--- config.mk ---
export PLATFORM = asap7
export DESIGN_NAME = user_id_reader
export DESIGN_NICKNAME = d
export VERILOG_FILES = /design/src/rtl/user_id_reader.sv
export SDC_FILE = /design/constraint.sdc
export NUM_CORES = 1
export LEC_CHECK = 0
export ABC_CLOCK_PERIOD_IN_PS = 223
export BUFFER_PORTS_ARGS = -buffer_cell BUFx2_ASAP7_75t_R
export CORE_ASPECT_RATIO = 0.5
export CORE_MARGIN = 0.75
export CORE_UTILIZATION = 55
export CORNER = BC
export DETAILED_ROUTE_END_ITERATION = 10
export PLACE_DENSITY = 0.89
export SLEW_MARGIN = 10
export SYNTH_ARGS = -nofsm -noshare
export SYNTH_HDL_FRONTEND = slang
export SYNTH_SLANG_ARGS = --single-unit
--- constraint.sdc ---
# times in ps, capacitances in fF
create_clock -name wb_clk_i -period 223 [get_ports wb_clk_i]
set_clock_uncertainty 5 [all_clocks]
set_input_delay 22.3 -clock wb_clk_i [delete_from_list [all_inputs] [get_ports wb_clk_i]]
set_output_delay 22.3 -clock wb_clk_i [all_outputs]
set_load 1 [all_outputs]
--- src/rtl/user_id_reader.sv ---
// Shadows a tie-cell user ID into registers, exposes a checksum and a word read port.
// Define USER_ID_SERIAL_EN to add the MSB-first serial readout of all captured words.
`timescale 1ns/1ps

module user_id_reader #(
    parameter int NUM_WORDS = 2,
    parameter int ADDR_W    = 3
) (
    input  logic                   wb_clk_i,
    input  logic                   wb_rstn_i,
    input  logic [NUM_WORDS*32-1:0] id_raw,
    input  logic                   recapture,
    input  logic                   rd_req,
    input  logic [ADDR_W-1:0]      rd_addr,
    output logic                   rd_ack,
    output logic [31:0]            rd_data,
    output logic                   rd_err,
    output logic                   ready,
    output logic [31:0]            checksum,
    input  logic                   ser_start,
    output logic                   ser_out,
    output logic                   ser_busy
);

    localparam logic [ADDR_W-1:0] LAST_IDX = ADDR_W'(NUM_WORDS - 1);
    localparam logic [ADDR_W:0]   NW_LIMIT = (ADDR_W + 1)'(NUM_WORDS);

    typedef enum logic {
        S_CAPTURE,
        S_READY
    } state_t;

    state_t            r_state;
    state_t            w_next_state;
    logic [ADDR_W-1:0] r_index;
    logic [31:0]       r_shadow [NUM_WORDS];
    logic [31:0]       r_checksum;
    logic              w_ready;
    logic              w_capture_en;
    logic              w_last_word;
    logic              w_accept;
    logic              w_addr_ok;
    logic [31:0]       w_cap_word;
    logic [31:0]       w_rd_word;

    always_ff @(posedge wb_clk_i or negedge wb_rstn_i) begin
        if (!wb_rstn_i) begin
            r_state <= S_CAPTURE;
        end else begin
            r_state <= w_next_state;
        end
    end

    always_comb begin
        w_next_state = r_state;
        if (recapture) begin
            w_next_state = S_CAPTURE;
        end else if (r_state == S_CAPTURE && w_last_word) begin
            w_next_state = S_READY;
        end
    end

    always_comb begin
        w_ready      = (r_state == S_READY);
        w_capture_en = (r_state == S_CAPTURE) && !recapture;
    end

    assign w_last_word = (r_index == LAST_IDX);
    assign w_addr_ok   = ({1'b0, rd_addr} < NW_LIMIT);
    assign w_accept    = rd_req && w_ready && !rd_ack && !recapture;

    // Explicit compare loops keep out-of-range addresses from indexing past the array.
    always_comb begin
        w_cap_word = '0;
        w_rd_word  = '0;
        for (int k = 0; k < NUM_WORDS; k++) begin
            if (r_index == ADDR_W'(k)) begin
                w_cap_word = id_raw[32*k +: 32];
            end
            if (rd_addr == ADDR_W'(k)) begin
                w_rd_word = r_shadow[k];
            end
        end
    end

    always_ff @(posedge wb_clk_i or negedge wb_rstn_i) begin
        if (!wb_rstn_i) begin
            r_index    <= '0;
            r_checksum <= '0;
            for (int k = 0; k < NUM_WORDS; k++) begin
                r_shadow[k] <= '0;
            end
        end else if (recapture) begin
            r_index    <= '0;
            r_checksum <= '0;
        end else if (w_capture_en) begin
            for (int k = 0; k < NUM_WORDS; k++) begin
                if (r_index == ADDR_W'(k)) begin
                    r_shadow[k] <= id_raw[32*k +: 32];
                end
            end
            r_checksum <= r_checksum ^ w_cap_word;
            r_index    <= w_last_word ? '0 : r_index + ADDR_W'(1);
        end
    end

    always_ff @(posedge wb_clk_i or negedge wb_rstn_i) begin
        if (!wb_rstn_i) begin
            rd_ack  <= 1'b0;
            rd_data <= '0;
            rd_err  <= 1'b0;
        end else begin
            rd_ack <= w_accept;
            if (w_accept) begin
                rd_data <= w_addr_ok ? w_rd_word : '0;
                rd_err  <= !w_addr_ok;
            end
        end
    end

    assign ready    = w_ready;
    assign checksum = r_checksum;

`ifdef USER_ID_SERIAL_EN
    localparam int                SER_BITS = NUM_WORDS * 32;
    localparam int                SER_CW   = $clog2(SER_BITS + 1);
    localparam logic [SER_CW-1:0] SER_DONE = SER_CW'(SER_BITS);

    logic [SER_BITS-1:0] r_ser_sh;
    logic [SER_BITS-1:0] w_ser_load;
    logic [SER_CW-1:0]   r_ser_cnt;
    logic                r_ser_busy;
    logic                r_ser_out;
    logic                w_ser_accept;

    // Word 0 sits at the top so a plain left shift emits it first, MSB first.
    always_comb begin
        w_ser_load = '0;
        for (int k = 0; k < NUM_WORDS; k++) begin
            w_ser_load[SER_BITS-32-32*k +: 32] = r_shadow[k];
        end
    end

    assign w_ser_accept = ser_start && w_ready && !r_ser_busy && !recapture;

    always_ff @(posedge wb_clk_i or negedge wb_rstn_i) begin
        if (!wb_rstn_i) begin
            r_ser_sh   <= '0;
            r_ser_cnt  <= '0;
            r_ser_busy <= 1'b0;
            r_ser_out  <= 1'b0;
        end else if (recapture) begin
            r_ser_sh   <= '0;
            r_ser_cnt  <= '0;
            r_ser_busy <= 1'b0;
            r_ser_out  <= 1'b0;
        end else if (w_ser_accept) begin
            r_ser_sh   <= w_ser_load << 1;
            r_ser_cnt  <= SER_CW'(1);
            r_ser_busy <= 1'b1;
            r_ser_out  <= w_ser_load[SER_BITS-1];
        end else if (r_ser_busy) begin
            if (r_ser_cnt == SER_DONE) begin
                r_ser_cnt  <= '0;
                r_ser_busy <= 1'b0;
                r_ser_out  <= 1'b0;
            end else begin
                r_ser_sh  <= r_ser_sh << 1;
                r_ser_cnt <= r_ser_cnt + SER_CW'(1);
                r_ser_out <= r_ser_sh[SER_BITS-1];
            end
        end
    end

    assign ser_out  = r_ser_out;
    assign ser_busy = r_ser_busy;
`else
    logic w_ser_start_unused;

    assign w_ser_start_unused = ser_start;
    assign ser_out            = 1'b0;
    assign ser_busy           = 1'b0;
`endif

endmodule
==> results.txt <==
status -> finished, final reports clean
crit end category -> flop
DR iter-0 viols -> 318
Via density -> 7.010
post-DP HPWL -> 1502 µm
Seq/Total Area, Yosys -> 0.5122
share of layout cells above drive strength 1 -> 0.4860
n_diodes -> 0
Clk pin slew, worst setup/hold paths -> 15 ps
Worst Hold End -> checksum[30]
GPL Wtd Cong -> 0.5631
Worst slew margin -> 0.6533
Final Hold Fails -> 0
Num CTS Buffers -> 17
hold depth -> 5
global-route wire length before repair -> 4076 µm
routed via count -> 8468
Psw -> 0.001342 W
Most used DFF post-synth -> DFFASRHQNx1
# resized after CTS -> 0
Port Buf Inserts -> 137
post-synth top area cell -> DFFASRHQNx1
die area -> 225.3 µm²
worst path arrival time -> 268 ps
Peak VDD IR -> 11.72 mV
clock power share -> 0.232
Syn Std Cell Area -> 99.17 µm²
largest net degree at the start of global routing -> 45
setup TNS -> 0 ps
Tightest Pin Transition -> 111.0 ps
Crit Reg-Reg Endpoint -> r_shadow[38]
maximum buffer depth of the clock tree -> 2
die height -> 11.00 µm
worst-path fanout max -> 44
Sw Share -> 0.3323
Post-Route WL -> 2573 µm
starting density of the core -> 0.5700
gr usage total -> 0.1429
Site Rows -> 34
# Max-Cap Violations -> 0
Crit Path Category -> reg2reg
most frequent cells after synthesis -> DFFASRHQNx1 (134), INVx1 (69), AOI21x1 (65)
syn_area_per_cell -> 0.1498 µm²
Period Utilization, post-route -> 0.9751
R2R Setup Slk -> 6 ps
top-count cell post-synth -> DFFASRHQNx1
I/O Pins -> 141
Slew Limit Fails -> 0
hold slack -> 2.123 ps
global route overflow -> 0
drt pass-1 iters -> 4
area delta synth->final -> 35.21%
routed wl M3 -> 1319 µm
M2 Wirelength -> 735 µm
FF+latch count, synth -> 134
sequential share of power -> 0.396
Final ANT Viol Nets -> 0
RSZ-0062 raised after global routing -> false
Synthesis Warnings -> 1
largest cells by area after synthesis -> DFFASRHQNx1 (51%), AOI21x1 (7.6%), NOR2x1 (5.6%)
CTS tree -> done
routed len/inst -> 2.130 µm
PwrDens -> 30130 mW/mm²
count of final setup violators -> 0
root buf cell -> BUFx4
Skew-Pair Late Insertion Delay -> 63 ps
die width -> 20.49 µm
RR Startpoint -> r_index[0]
Worst Hold Launch -> id_raw[62]
P_leak -> 65.28 nW
Core ar. -> 174.0 µm²
vias in the first global route -> 8243
Sink Count -> 134
Synth Instances -> 662
H-tree depth -> 4
final net count -> 1199
routed wl M4 -> 412 µm
Tmin final -> 217.5 ps
post-synth top area share -> 0.5122
reg2reg path depth -> 6
Worst setup SP type -> flop
ys async rst share -> 1.000
Worst Hold Class -> in2reg
Combinational Power Share -> 0.372
synth unique cells -> 27
DRC errors left -> 0
Pint -> 0.002697 W
highest clock rate -> 4599 MHz
CP required -> 273 ps
cells in the final DEF (no fill, tap or decap), types with 2 or more instances in the layout:
master,Yosys,routed
BUFx8,0,2
OR3x1,32,32
BUFx2,19,337
INVx4,1,4
BUFx6f,8,6
AND5x2,1,2
INVx1,69,69
INVx5,1,7
BUFx10,0,16
AND2x2,34,34
BUFx3,20,20
AO21x2,48,48
INVx3,1,4
AO21x1,49,49
AND3x1,35,34
TIEHIx1,1,134
AOI21x1,65,65
OR2x2,2,2
XNOR2x2,2,2
OR4x1,2,2
TIELOx1,1,2
DFFASRHQNx1,134,134
OA21x2,34,34
NOR2x1,64,64
OA211x2,32,32
metrics by stage:
step | worst slack, ps | instance area (µm²) | power [W] | util | std cells
2_1_floorplan | 54.38 | 105.0 | 0.002522 | - | 796
3_3_place_gp | 26.61 | 114.3 | 0.002790 | 0.6569 | 974
3_5_place_dp | 24.84 | 114.3 | 0.002822 | 0.6569 | 974
4_1_cts | 11.28 | 134.0 | 0.003992 | 0.7702 | 1207
5_1_grt | 6.694 | 134.1 | 0.004148 | 0.7707 | 1208
6_report | 5.547 | 134.1 | 0.004040 | 0.7707 | 1208
worst max-delay path, stage by stage, from the launching register on:
cell and delay [ps]:
DFFASRHQNx1 47, BUFx3 23, AND5x2 32, BUFx6f 22
NOR2x1 17, AO21x2 21, BUFx2 14
flip-flops by register name, indices dropped and copies added (netlist names):
name and count:
r_shadow 64, checksum 32, rd_data 32, r_index 3, rd_ack 1, rd_err 1, ready 1
power groups by stage:
stage | sequential (W) | clock, W | combinational (W)
floorplan | 0.00157 | 0 | 0.000954
global placement | 0.00160 | 0 | 0.00119
detailed placement | 0.00161 | 0 | 0.00121
CTS | 0.00160 | 0.000934 | 0.00146
global route | 0.00162 | 0.000966 | 0.00156
finish | 0.00160 | 0.000936 | 0.00150
metal layers:
layer | track usage | vias up | share of wire
M5 | 0.04097 | 0 | 0.041
M3 | 0.3042 | 899 | 0.51
M6 | 0 | 0 | 0
M4 | 0.03662 | 141 | 0.16
M7 | 0 | - | 0
M2 | 0.3173 | 4426 | 0.29
M1 | - | 3002 | -
logic make-up after synthesis:
kind of cell	share of synthesized area
compound gates	0.2417
simple gates	0.1544
flops	0.5122
buf+inv	0.08762
xor+xnor	0.003234
other cells	0.0008821
worst max path at each step:
stage	endpoint	cells past startpoint	startpoint
6_report	r_shadow[38]	6	r_index[0]
5_1_grt	r_shadow[48]	6	r_index[0]
4_1_cts	r_shadow[42]	5	r_index[0]
3_5_place_dp	rd_data[19]	5	rd_addr[1]
3_3_place_gp	rd_data[28]	5	rd_addr[1]
2_1_floorplan	checksum[10]	5	r_index[2]
cell type report:
cell class,instances,area [µm²]
timing repair buffer,363,27.19
fill,661,39.91
tie,136,5.949
multi-input combinational,402,39.79
sequential,134,50.80
clock buffer,20,3.951
clock inverter,12,1.094
tap,68,1.983
inverter,73,3.339
repair_timing:
item	4_1_cts	5_1_grt
setup endpoints to repair	0	10
hold buffers	201	0
endpoints found under the hold margin	130	0
setup buffers	0	1
Power figures use the tool's default switching activity.
